`config.mk`:
```
export PLATFORM = ihp-sg13g2
export DESIGN_NAME = decoder_3to8_seq_flat
export DESIGN_NICKNAME = d
export VERILOG_FILES = /design/src/rtl/decoder_3to8_seq_if.sv /design/src/rtl/decoder_3to8_seq.sv /design/src/flat_wrapper.sv
export SDC_FILE = /design/constraint.sdc
export NUM_CORES = 1
export LEC_CHECK = 0
export ABC_AREA = 1
export BUFFER_PORTS_ARGS = -buffer_cell sg13g2_buf_1
export CAP_MARGIN = 20
export CELL_PAD_IN_SITES_DETAIL_PLACEMENT = 1
export CELL_PAD_IN_SITES_GLOBAL_PLACEMENT = 2
export CORE_MARGIN = 20
export CORE_UTILIZATION = 36
export DETAILED_ROUTE_END_ITERATION = 16
export MAX_ROUTING_LAYER = Metal4
export PLACE_DENSITY_LB_ADDON = 0.1
export SLEW_MARGIN = 20
export SYNTH_ARGS = -nofsm -noshare
export SYNTH_HDL_FRONTEND = slang
export SYNTH_SLANG_ARGS = --single-unit
```
`constraint.sdc`:
```
create_clock -name clk -period 2 [get_ports clk]
set_input_delay 0.4 -clock clk [delete_from_list [all_inputs] [get_ports clk]]
set_output_delay 0.4 -clock clk [all_outputs]
set_load 0.02 [all_outputs]
```
`src/rtl/decoder_3to8_seq_if.sv`:
```
// rtl/decoder_3to8_seq_if.sv - handshake/status bundle for decoder_3to8_seq
// par exists only when DECODER_PARITY_EN is defined.
interface decoder_3to8_seq_if;
  logic        E;
  logic [2:0]  A;
  logic        in_valid;
  logic        in_ready;
  logic [7:0]  Y;
  logic        y_valid;
  logic        busy;
  logic [15:0] count;
  logic        err;
`ifdef DECODER_PARITY_EN
  logic        par;
`endif

  modport master (
`ifdef DECODER_PARITY_EN
    output par,
`endif
    output E, A, in_valid,
    input  in_ready, Y, y_valid, busy, count, err
  );

  modport slave (
`ifdef DECODER_PARITY_EN
    input  par,
`endif
    input  E, A, in_valid,
    output in_ready, Y, y_valid, busy, count, err
  );
endinterface

```
`src/rtl/decoder_3to8_seq.sv`:
```
// rtl/decoder_3to8_seq.sv - sequenced 3-to-8 decoder: hold one-hot output, then idle gap
// Optional even-parity check on A enabled by DECODER_PARITY_EN.
module decoder_3to8_seq #(
  parameter int HOLD_CYCLES = 4,
  parameter int GAP_CYCLES  = 1
) (
  input logic               clk,
  input logic               rst_n,
  decoder_3to8_seq_if.slave bus
);

  typedef enum logic [1:0] {IDLE, HOLD, GAP} state_t;

  // HOLD_CYCLES of 0 is treated as 1, so both load a zero counter.
  localparam logic [7:0] HOLD_LOAD = (HOLD_CYCLES <= 1) ? 8'd0 : 8'(HOLD_CYCLES - 1);
  localparam logic [7:0] GAP_LOAD  = (GAP_CYCLES  <= 1) ? 8'd0 : 8'(GAP_CYCLES - 1);
  localparam bit         HAS_GAP   = (GAP_CYCLES > 0);

  state_t      state;
  logic [7:0]  hold_cnt;
  logic [7:0]  gap_cnt;
  logic [7:0]  y_q;
  logic        y_valid_q;
  logic [15:0] cnt_q;
  logic        accept;
  logic        parity_ok;

  assign bus.in_ready = rst_n && bus.E && (state == IDLE);
  assign accept       = bus.in_valid && bus.in_ready;

`ifdef DECODER_PARITY_EN
  logic err_q;
  assign parity_ok = ~^{bus.A, bus.par};
  assign bus.err   = err_q;
`else
  assign parity_ok = 1'b1;
  assign bus.err   = 1'b0;
`endif

  always_ff @(posedge clk) begin
    if (!rst_n) begin
      state     <= IDLE;
      hold_cnt  <= 8'd0;
      gap_cnt   <= 8'd0;
      y_q       <= 8'd0;
      y_valid_q <= 1'b0;
      cnt_q     <= 16'd0;
`ifdef DECODER_PARITY_EN
      err_q     <= 1'b0;
`endif
    end else begin
`ifdef DECODER_PARITY_EN
      err_q <= 1'b0;
`endif
      case (state)
        IDLE: begin
          if (accept) begin
            if (parity_ok) begin
              y_q       <= 8'd1 << bus.A;
              y_valid_q <= 1'b1;
              hold_cnt  <= HOLD_LOAD;
              cnt_q     <= cnt_q + 16'd1;
              state     <= HOLD;
            end else begin
`ifdef DECODER_PARITY_EN
              // Handshake completes but the code is dropped.
              err_q <= 1'b1;
`endif
            end
          end
        end
        HOLD: begin
          if (!bus.E) begin
            y_q       <= 8'd0;
            y_valid_q <= 1'b0;
            state     <= IDLE;
          end else if (hold_cnt == 8'd0) begin
            y_q       <= 8'd0;
            y_valid_q <= 1'b0;
            if (HAS_GAP) begin
              gap_cnt <= GAP_LOAD;
              state   <= GAP;
            end else begin
              state   <= IDLE;
            end
          end else begin
            hold_cnt <= hold_cnt - 8'd1;
          end
        end
        GAP: begin
          if (!bus.E || gap_cnt == 8'd0) begin
            state <= IDLE;
          end else begin
            gap_cnt <= gap_cnt - 8'd1;
          end
        end
        default: begin
          state     <= IDLE;
          y_q       <= 8'd0;
          y_valid_q <= 1'b0;
        end
      endcase
    end
  end

  assign bus.Y       = y_q;
  assign bus.y_valid = y_valid_q;
  assign bus.busy    = (state != IDLE);
  assign bus.count   = cnt_q;

endmodule

```
`src/flat_wrapper.sv`:
```
// flat-port wrapper written by rule: the top's interface ports become plain ports
module decoder_3to8_seq_flat 
#(
  parameter int HOLD_CYCLES = 4,
  parameter int GAP_CYCLES  = 1
)
  (clk, rst_n, bus_E, bus_A, bus_in_valid, bus_in_ready, bus_Y, bus_y_valid, bus_busy, bus_count, bus_err);
  decoder_3to8_seq_if bus_i ();
  input logic clk;
  input logic rst_n;
  input wire logic [$bits(bus_i.E)-1:0] bus_E;
  input wire logic [$bits(bus_i.A)-1:0] bus_A;
  input wire logic [$bits(bus_i.in_valid)-1:0] bus_in_valid;
  output wire logic [$bits(bus_i.in_ready)-1:0] bus_in_ready;
  output wire logic [$bits(bus_i.Y)-1:0] bus_Y;
  output wire logic [$bits(bus_i.y_valid)-1:0] bus_y_valid;
  output wire logic [$bits(bus_i.busy)-1:0] bus_busy;
  output wire logic [$bits(bus_i.count)-1:0] bus_count;
  output wire logic [$bits(bus_i.err)-1:0] bus_err;
  assign bus_i.E = bus_E;
  assign bus_i.A = bus_A;
  assign bus_i.in_valid = bus_in_valid;
  assign bus_in_ready = bus_i.in_ready;
  assign bus_Y = bus_i.Y;
  assign bus_y_valid = bus_i.y_valid;
  assign bus_busy = bus_i.busy;
  assign bus_count = bus_i.count;
  assign bus_err = bus_i.err;
  decoder_3to8_seq #(.HOLD_CYCLES(HOLD_CYCLES), .GAP_CYCLES(GAP_CYCLES)) u_core (.clk(clk), .rst_n(rst_n), .bus(bus_i));
endmodule
```
==> run summary, run 1 <==
CTS buffer count - 9
Clock Latency Late Sink - 230 ps
Die area - 21300 um2
HPWL Detailed - 5730 um
Leak - 356 nW
First-pass GRT wire length - 11900 um
Post-DRT Antenna Nets - 0
Slew @ Worst Pin - 336 ps
PostCTS Resize Cnt - 0
Area grow syn2layout - 16.8%
Die X-Extent - 146 um
CP arrival - 1840 ps
FP Rows - 27
Top FF cell, synth - dfrbpq_1
Initial antenna violation count - 0
Post-CTS Setup Inserts - 0
Core area - 10800 um2
Min Tclk post-route - 1730 ps
Setup violators final - 0
Required @ worst endpoint - 2110 ps
WS Path Type - flop to flop
Crit. End Element - flop
CTS sink cnt - 43
Worst clock skew - 3.81 ps
Vias in the first global route - 2049
Worst rel slew slack - 0.866
Gr ovfl total - 0
Root buf cell - buf_4
F_max - 579 MHz
# Taps - 0
Port Buf Inserts - 33
CTS tree - built
Fin crit share - 0.864
Cell Pwr Density - 353 nW/um2
Max_cap viols - 0
Seq/Total Area, Yosys - 0.520
Commonest non-fill, non-tap cells in the layout - nor2_1 (55), dfrbpq_1 (43), tiehi (43)
Final Hold Fails - 0
Chip height - 146 um
Global Route Usage Sum - 0.0677
Vias per cell - 5.00
GPL Wtd Cong - 0.593
Synth cell types - 29
Most common cell after layout, fill and taps aside - nor2_1
Worst Hold Slack - 289 ps
Setup_tns - 0 ps
Final Max Tran Viols - 0
Initial core utilization - 0.376
DRC viols - 0
Ratio of cells with drive above 1 in the final layout - 0.0627
RSZ-0062 raised after global routing - false
Fill cells - 802
Worst R2R Setup Slack - 270 ps
CP max FO - 7
Mapped Cells - 276
H-tree depth - 3
Final WL - 7230 um
Antenna diode count - 0
Clock Path Buffers - 2
Via count - 1835
Drt initial violations - 34
Io pins - 35
Synthesized cell area - 4050 um2
Syn_area_per_cell - 14.7 um2
Clk pin slew, worst setup/hold paths - 40 ps
Peak supply drop - 3.09 mV
HP Class - flop to flop
Largest net degree at the start of global routing - 9
Register bit total from synthesis - 43
Final #Nets - 371
Status - complete, no violations
Ys Warns - 1
Hold Buf Count CTS - 0
DRT Pass-1 Iters - 4
Max-fanout violation count - 0
Startpoint Class - flop
WL/cell - 19.7 um
[flip-flops by register name, indices dropped and copies added (netlist names)]
signal and flops:
u_core.bus.count 16, u_core.bus.y_valid 1, u_core.state 2, u_core.bus.Y 8, u_core.gap_cnt 8, u_core.hold_cnt 8
[layer usage]
layer	global-route usage	wire (um)	part of all wire
Metal5	-	0	0
Metal4	0	34	0.0047
Metal3	0.0787	3190	0.44
Metal2	0.121	4000	0.55
[final cells by class]
class / instances / area, um2 / area share
Sequential cell: 43 / 2110 / 0.445
Multi-Input combinational cell: 197 / 1690 / 0.357
Tie cell: 44 / 319 / 0.0675
Timing Repair Buffer: 42 / 305 / 0.0644
Inverter: 27 / 156 / 0.0330
Clock buffer: 9 / 131 / 0.0276
Clock inverter: 5 / 27.2 / 0.00575
[synth_stat cells (2+ instances only)]
cell type,count,share of area
dfrbpq_1,43,0.52
nor2b_1,7,0.016
and2_1,2,0.0045
nor3_1,32,0.072
inv_2,2,0.0036
nand2_1,37,0.066
nand2_2,3,0.0081
nand4_1,2,0.0054
nor2_2,4,0.011
nand2b_1,7,0.016
a21oi_1,22,0.049
inv_1,24,0.032
nor2b_2,2,0.0063
nand3_1,8,0.018
a21o_1,2,0.0063
xnor2_1,2,0.0072
buf_1,4,0.0072
nor2_1,55,0.099
buf_8,2,0.012
o21ai_1,7,0.016
[worst paths after layout]
kind / from / end / cells past startpoint
setup reg to reg: u_core.hold_cnt[0]$_SDFFE_PN0P_ / u_core.bus.Y[7]$_SDFFE_PN0P_ / 11
hold reg to reg: u_core.gap_cnt[6]$_SDFFE_PN0P_ / u_core.gap_cnt[6]$_SDFFE_PN0P_ / 2
hold / removal: u_core.gap_cnt[6]$_SDFFE_PN0P_ / u_core.gap_cnt[6]$_SDFFE_PN0P_ / 2
setup / recovery: u_core.hold_cnt[0]$_SDFFE_PN0P_ / u_core.bus.Y[7]$_SDFFE_PN0P_ / 11
[cells by family after synthesis]
family,share of synthesized area
AOI/OAI and AO/OA,0.0712
xor gates and xnor gates,0.0107
and+or+nand+nor,0.335
DFF,0.520
buffers and inverters,0.0596
other,0.00358
[power by group]
group / total (mW) / switching (mW) / internal, mW
registers: 1.19 / 0.00746 / 1.19
logic: 0.107 / 0.0752 / 0.0316
clock network: 0.373 / 0.199 / 0.173
[metrics by stage]
| step | setup slack, ps | cells | total power [mW] | area [um2] | utilization |
|---|---|---|---|---|---|
| after floorplan | 488 | 318 | 1.29 | 4360 | - |
| after global placement | 319 | 353 | 1.32 | 4580 | 0.425 |
| after detailed placement | 271 | 353 | 1.32 | 4580 | 0.425 |
| after CTS | 263 | 367 | 1.69 | 4730 | 0.439 |
| after global routing | 28.0 | 367 | 1.74 | 4730 | 0.439 |
| final | 272 | 367 | 1.67 | 4730 | 0.439 |
[worst max-delay path, cell delays in order, from the launching register on]
cell and delay [ps]:
dfrbpq_1 210, nor3_1 180, nand2b_1 130, nor2_1 100, nand2b_1 110, nor2_1 110, nand2_1 100, nand2_1 80
nand3_1 290, buf_1 170, nor2_1 70, nor3_1 50
No activity file was read; power rests on OpenSTA's default activity.
==> run 2: changes to the inputs <==
--- a/config.mk
+++ b/config.mk
@@ -15,6 +15,7 @@
 export DETAILED_ROUTE_END_ITERATION = 16
 export MAX_ROUTING_LAYER = Metal4
 export PLACE_DENSITY_LB_ADDON = 0.1
+export RECOVER_POWER = 100
 export SLEW_MARGIN = 20
 export SYNTH_ARGS = -nofsm -noshare
 export SYNTH_HDL_FRONTEND = slang
==> run 2 against run 1 <==
  * Critical path type unchanged
  * Combinational power barely moved
  * Fmax grew 0.12%
  * Die area unchanged
  * Count of clock-buffer cells in the layout did not move
  * Total power down 0.11%
  * Core utilization shrank 0.15 points
  * Clock skew about the same
  * Global-route usage unchanged
  * Flip-flop and latch count did not move
  * Largest power group unchanged
==> run summary, run 2 (same netlist as run 1, synthesis figures left out) <==
CP most frequent cell - nor2_1
Max-fanout violation count - 0 (unchanged)
Cell Pwr Density - 354 nW/um2 (+0.24%)
Leak - 357 nW (+0.35%)
Clock Path Buffers - 2 (unchanged)
CP max FO - 7 (unchanged)
Post-CTS Setup Inserts - 0 (unchanged)
PostCTS Resize Cnt - 0 (unchanged)
Crit. End Element - flop
Worst clock skew - 3.81 ps (+0.00502 ps)
Switch Pwr - 281 uW (-0.46%)
Sequential power share - 0.714 (about the same)
Required @ worst endpoint - 2110 ps (about the same)
Buf/Inv on CP - 1 (unchanged)
Clk pin slew, worst setup/hold paths - 40 ps (about the same)
Worst Hold Slack - 289 ps (+0.405 ps)
Vias per cell - 4.99 (-0.16%)
RSZ-0062 raised after global routing - false
Max_cap viols - 0 (unchanged)
Layout Utilization - 0.438 (-0.00152)
DRC viols - 0 (unchanged)
FP Rows - 27 (unchanged)
Worst rel slew slack - 0.866 (about the same)
Ratio of cells with drive above 1 in the final layout - 0.0490 (-0.0136)
Most common cell after layout, fill and taps aside - nor2_1
WS Path Type - flop to flop
WL/cell - 19.7 um (-0.18%)
Clock Latency Late Sink - 230 ps (about the same)
Die X-Extent - 146 um (unchanged)
Post-DRT Antenna Nets - 0 (unchanged)
Dpl cells - 353 (unchanged)
Comb power frac - 0.063 (about the same)
HP Class - flop to flop
CTS sink cnt - 43 (unchanged)
Core area - 10800 um2 (unchanged)
Via count - 1832 (-0.16%)
Clk network pwr share - 0.222 (about the same)
CTS tree - built
Chip height - 146 um (unchanged)
Commonest non-fill, non-tap cells in the layout - nor2_1 (57), dfrbpq_1 (43), tiehi (43)
Final WL - 7210 um (-0.18%)
Area grow syn2layout - 16.4%
Number of flip-flops in the largest register - 16 (unchanged)
Setup_tns - 0 ps (unchanged)
DRT Metal2 WL - 3980 um (-0.60%)
Int Pwr - 1.39 mW (about the same)
DRT Pass-1 Iters - 4 (unchanged)
Worst stage delay on the critical path - 290 ps (about the same)
Io pins - 35 (unchanged)
CP arrival - 1830 ps (about the same)
Min Tclk post-route - 1730 ps (-1.99 ps)
Global Route Usage Sum - 0.0677 (unchanged)
GPL Wtd Cong - 0.593 (unchanged)
Peak supply drop - 3.09 mV (unchanged)
Drt initial violations - 42 (+24%)
# Taps - 0 (unchanged)
Port Buf Inserts - 33 (unchanged)
CTS buffer count - 9 (unchanged)
Startpoint Class - flop
Fin crit share - 0.863 (-0.000994)
Tot Pwr - 1.67 mW (-0.11%)
Root buf cell - buf_4
Antenna diode count - 0 (unchanged)
Initial core utilization - 0.376 (unchanged)
Slew @ Worst Pin - 336 ps (+0.0167 ps)
Worst path cell trace - nor3_1, nand2b_1, nor2_1, nand2b_1, nor2_1, nand2_1, nand2_1, nand3_1, buf_1, nor2_1, nor3_1
Final #Nets - 371 (unchanged)
WL Metal4 - 39 um (+15%)
Final Hold Fails - 0 (unchanged)
Metal3 routed WL - 3200 um (+0.22%)
Final std cells w/o fill - 367 (unchanged)
Crit-path slowest cell - nand3_1
Gr ovfl total - 0 (unchanged)
Final Max Tran Viols - 0 (unchanged)
Setup violators final - 0 (unchanged)
Die area - 21300 um2 (unchanged)
H-tree depth - 3 (unchanged)
Initial antenna violation count - 0 (unchanged)
HPWL Detailed - 5730 um (unchanged)
Status - complete, no violations
F_max - 580 MHz (+0.12%)
Hold Buf Count CTS - 0 (unchanged)
CP delay by family, top - simple AND/OR/NAND/NOR gates
Sw Ratio - 0.168 (-0.000606)
First-pass GRT wire length - 11900 um (unchanged)
Vias in the first global route - 2049 (unchanged)
Largest net degree at the start of global routing - 9 (unchanged)
run 2: cell type report:
cell class,instances,area [um2]
clock inverter,5,27.2
inverter,27,154
clock buffer,9,131
sequential,43,2110
tie,44,319
fill,803,6060
multi-input combinational,197,1670
timing repair buffer,42,305
run 2: path summary, 6_finish.rpt:
check                                                      from                             end  slack [ps]  cells past startpoint
worst min-delay path             u_core.gap_cnt[6]$_SDFFE_PN0P_  u_core.gap_cnt[6]$_SDFFE_PN0P_         290                      2
worst max-delay path            u_core.hold_cnt[0]$_SDFFE_PN0P_    u_core.bus.Y[7]$_SDFFE_PN0P_         270                     11
worst max register to register  u_core.hold_cnt[0]$_SDFFE_PN0P_    u_core.bus.Y[7]$_SDFFE_PN0P_         270                     11
worst min register to register   u_core.gap_cnt[6]$_SDFFE_PN0P_  u_core.gap_cnt[6]$_SDFFE_PN0P_         290                      2
run 2: per-stage QoR:
step,worst slack (ps),instance area [um2]
finish,274,4720
floorplan,488,4360
global placement,319,4580
CTS,263,4730
detailed placement,271,4580
global route,23.5,4720
run 2: routing by layer:
layer / track usage / vias up / share of wire
Metal1: - / 1057 / -
Metal2: 0.121 / 769 / 0.55
Metal3: 0.0787 / 6 / 0.44
Metal4: 0 / 0 / 0.0054
Metal5: - / - / 0
run 2: tightest hold or removal path, stage by stage (launching register included):
cell and delay (ps):
dfrbpq_1 180, a21oi_1 40, nor3_1 30
run 2: power groups by stage:
| stage | registers, mW | clock network (mW) | logic [mW] |
|---|---|---|---|
| global placement | 1.21 | 0 | 0.107 |
| CTS | 1.19 | 0.394 | 0.108 |
| finish | 1.19 | 0.372 | 0.106 |
| floorplan | 1.22 | 0 | 0.0702 |
| detailed placement | 1.21 | 0 | 0.108 |
| global route | 1.19 | 0.423 | 0.122 |
==> run 3: changes to the inputs <==
--- a/config.mk
+++ b/config.mk
@@ -11,7 +11,7 @@
 export CELL_PAD_IN_SITES_DETAIL_PLACEMENT = 1
 export CELL_PAD_IN_SITES_GLOBAL_PLACEMENT = 2
 export CORE_MARGIN = 20
-export CORE_UTILIZATION = 36
+export CORE_UTILIZATION = 39
 export DETAILED_ROUTE_END_ITERATION = 16
 export MAX_ROUTING_LAYER = Metal4
 export PLACE_DENSITY_LB_ADDON = 0.1
==> constraint.sdc (replaced) <==
create_clock -name clk -period 2.1 [get_ports clk]
set_input_delay 0.42 -clock clk [delete_from_list [all_inputs] [get_ports clk]]
set_output_delay 0.42 -clock clk [all_outputs]
set_load 0.02 [all_outputs]
==> run 3 against run 2 <==
  * Global-route usage is 0.73 points higher
  * Clock skew grew 1.5 ps
  * Cell count unchanged
  * Combinational power decreased by 6%
  * Routed wire length decreased by 0.29%
  * Register-to-register slack improved by 90 ps
  * Sequential power decreased by 4%
==> run summary, run 3 (same netlist as run 1, synthesis figures left out) <==
Status - complete, no violations
Final WL - 7190 um (-0.29%)
Final #Nets - 371 (unchanged)
Clock Path Buffers - 2 (unchanged)
WL/cell - 19.6 um (-0.29%)
Leak - 309 nW (-13%)
Required @ worst endpoint - 2210 ps (+100 ps)
Clock Latency Late Sink - 240 ps (about the same)
Peak supply drop - 2.92 mV (-5.7%)
Cell Area, Placed - 4580 um2 (unchanged)
CTS tree - built
Largest net degree at the start of global routing - 9 (unchanged)
# Taps - 0 (unchanged)
Port Buf Inserts - 33 (unchanged)
DRC viols - 0 (unchanged)
DRT Pass-1 Iters - 4 (unchanged)
Clk pin slew, worst setup/hold paths - 50 ps (about the same)
Area grow syn2layout - 16.0%
Max-fanout violation count - 0 (unchanged)
Die area - 20100 um2 (-5.6%)
RSZ-0062 raised after global routing - false
Core area - 10000 um2 (-7.2%)
Crit. End Element - flop
Min Tclk post-route - 1730 ps (+9.34 ps)
Drt initial violations - 58 (+38%)
CP max FO - 7 (unchanged)
Buf/Inv on CP - 1 (unchanged)
Fin crit share - 0.826 (-0.0366)
Io pins - 35 (unchanged)
Comb power frac - 0.063 (about the same)
Sequential power share - 0.712 (-0.002)
Int Pwr - 1.32 mW (-4.8%)
Die X-Extent - 142 um (-2.8%)
Chip height - 142 um (-2.8%)
Worst stage delay on the critical path - 210 ps (-80 ps)
Antenna diode count - 0 (unchanged)
Final Cell Area - 4700 um2 (-0.38%)
Setup violators final - 0 (unchanged)
CTS buffer count - 9 (unchanged)
Vias in the first global route - 2111 (+3.0%)
Ratio of cells with drive above 1 in the final layout - 0.0381 (-0.0109)
Final Hold Fails - 0 (unchanged)
PostCTS Resize Cnt - 0 (unchanged)
Via count - 1852 (+1.1%)
Final Max Tran Viols - 0 (unchanged)
HP Class - flop to flop
Gr ovfl total - 0 (unchanged)
Vias per cell - 5.05 (+1.1%)
Cell Pwr Density - 340 nW/um2 (-4.1%)
Initial antenna violation count - 0 (unchanged)
FP Rows - 26 (-3.7%)
WS Path Type - flop to flop
CTS sink cnt - 43 (unchanged)
Worst path cell trace - nor2_1, nand3_1, nor2_1, nand3_1, o21ai_1, nand2b_1, nand2_1, buf_1, nor2b_1, nor3_1
Clk network pwr share - 0.226 (+0.004)
Tot Pwr - 1.60 mW (-4.4%)
Root buf cell - buf_4
Commonest non-fill, non-tap cells in the layout - nor2_1 (59), dfrbpq_1 (43), tiehi (43)
HPWL Detailed - 5700 um (-0.57%)
Initial core utilization - 0.405 (+0.0292)
First-pass GRT wire length - 12100 um (+2.1%)
GPL Wtd Cong - 0.594 (+0.25%)
Worst Hold Slack - 293 ps (+3.47 ps)
Worst clock skew - 5.27 ps (+1.46 ps)
Fill cells - 744 (-7.3%)
Startpoint Class - flop
Sw Ratio - 0.171 (+0.00333)
Max_cap viols - 0 (unchanged)
Post-DRT Antenna Nets - 0 (unchanged)
Setup_tns - 0 ps (unchanged)
H-tree depth - 3 (unchanged)
CP arrival - 1840 ps (about the same)
Global Route Usage Sum - 0.0750 (+0.00727)
Most common cell after layout, fill and taps aside - nor2_1
F_max - 576 MHz (-0.54%)
Crit-path slowest cell - dfrbpq_1
Worst rel slew slack - 0.858 (-0.00786)
Hold Buf Count CTS - 0 (unchanged)
CP delay by family, top - simple AND/OR/NAND/NOR gates
Post-CTS Setup Inserts - 0 (unchanged)
Slew @ Worst Pin - 355 ps (+19.7 ps)
Switch Pwr - 274 uW (-2.5%)
Number of flip-flops in the largest register - 16 (unchanged)
## run 3: changes by cell type in the layout (fill, tap and decap cells not counted)
cell     previous run  this run
nand2_1            38        39
nand2_2             2         1
nor2_1             57        59
nor2_2              2         0
nor3_1             32        33
nor3_2              1         0
## run 3: worst min-delay path, stage by stage (launching register included)
cell	delay, ps
dfrbpq_1	180
a21oi_1	40
nor3_1	40
## run 3: per-stage QoR
stage	utilization	cells	worst slack (ps)
after global placement	0.458	353	423
after global routing	0.470	367	113
after floorplan	-	318	568
after CTS	0.473	367	412
after detailed placement	0.458	353	332
final	0.470	367	365
## run 3: path summary, 6_finish.rpt
check | from | to | slack [ps] | depth (start not counted)
worst max-delay path | u_core.gap_cnt[0]$_SDFFE_PN0P_ | u_core.gap_cnt[6]$_SDFFE_PN0P_ | 370 | 10
worst min-delay path | u_core.gap_cnt[6]$_SDFFE_PN0P_ | u_core.gap_cnt[6]$_SDFFE_PN0P_ | 290 | 2
worst max register to register | u_core.gap_cnt[0]$_SDFFE_PN0P_ | u_core.gap_cnt[6]$_SDFFE_PN0P_ | 370 | 10
worst min register to register | u_core.gap_cnt[6]$_SDFFE_PN0P_ | u_core.gap_cnt[6]$_SDFFE_PN0P_ | 290 | 2
## run 3: per-layer routing
| metal | routed length (um) | part of all wire | global-route usage |
|---|---|---|---|
| Metal5 | 0 | 0 | - |
| Metal4 | 11 | 0.0015 | 0 |
| Metal3 | 3230 | 0.45 | 0.0871 |
| Metal2 | 3950 | 0.55 | 0.134 |
## run 3: final cells by class
type,count,area (um2),area share
clock buffers,9,131,0.0278
clock inverters,5,27.2,0.00579
inverters,27,154,0.0328
multi-input cells,197,1660,0.353
flip-flops and latches,43,2110,0.448
tie cells,44,319,0.0680
repair buffers,42,305,0.0649
## run 3: power by group through the flow
stage	Combinational, mW	Sequential (mW)	Clock, mW
after global placement	0.102	1.15	0
after detailed placement	0.102	1.15	0
final	0.100	1.14	0.361
after floorplan	0.0669	1.16	0
after global routing	0.116	1.14	0.416
after CTS	0.103	1.14	0.380
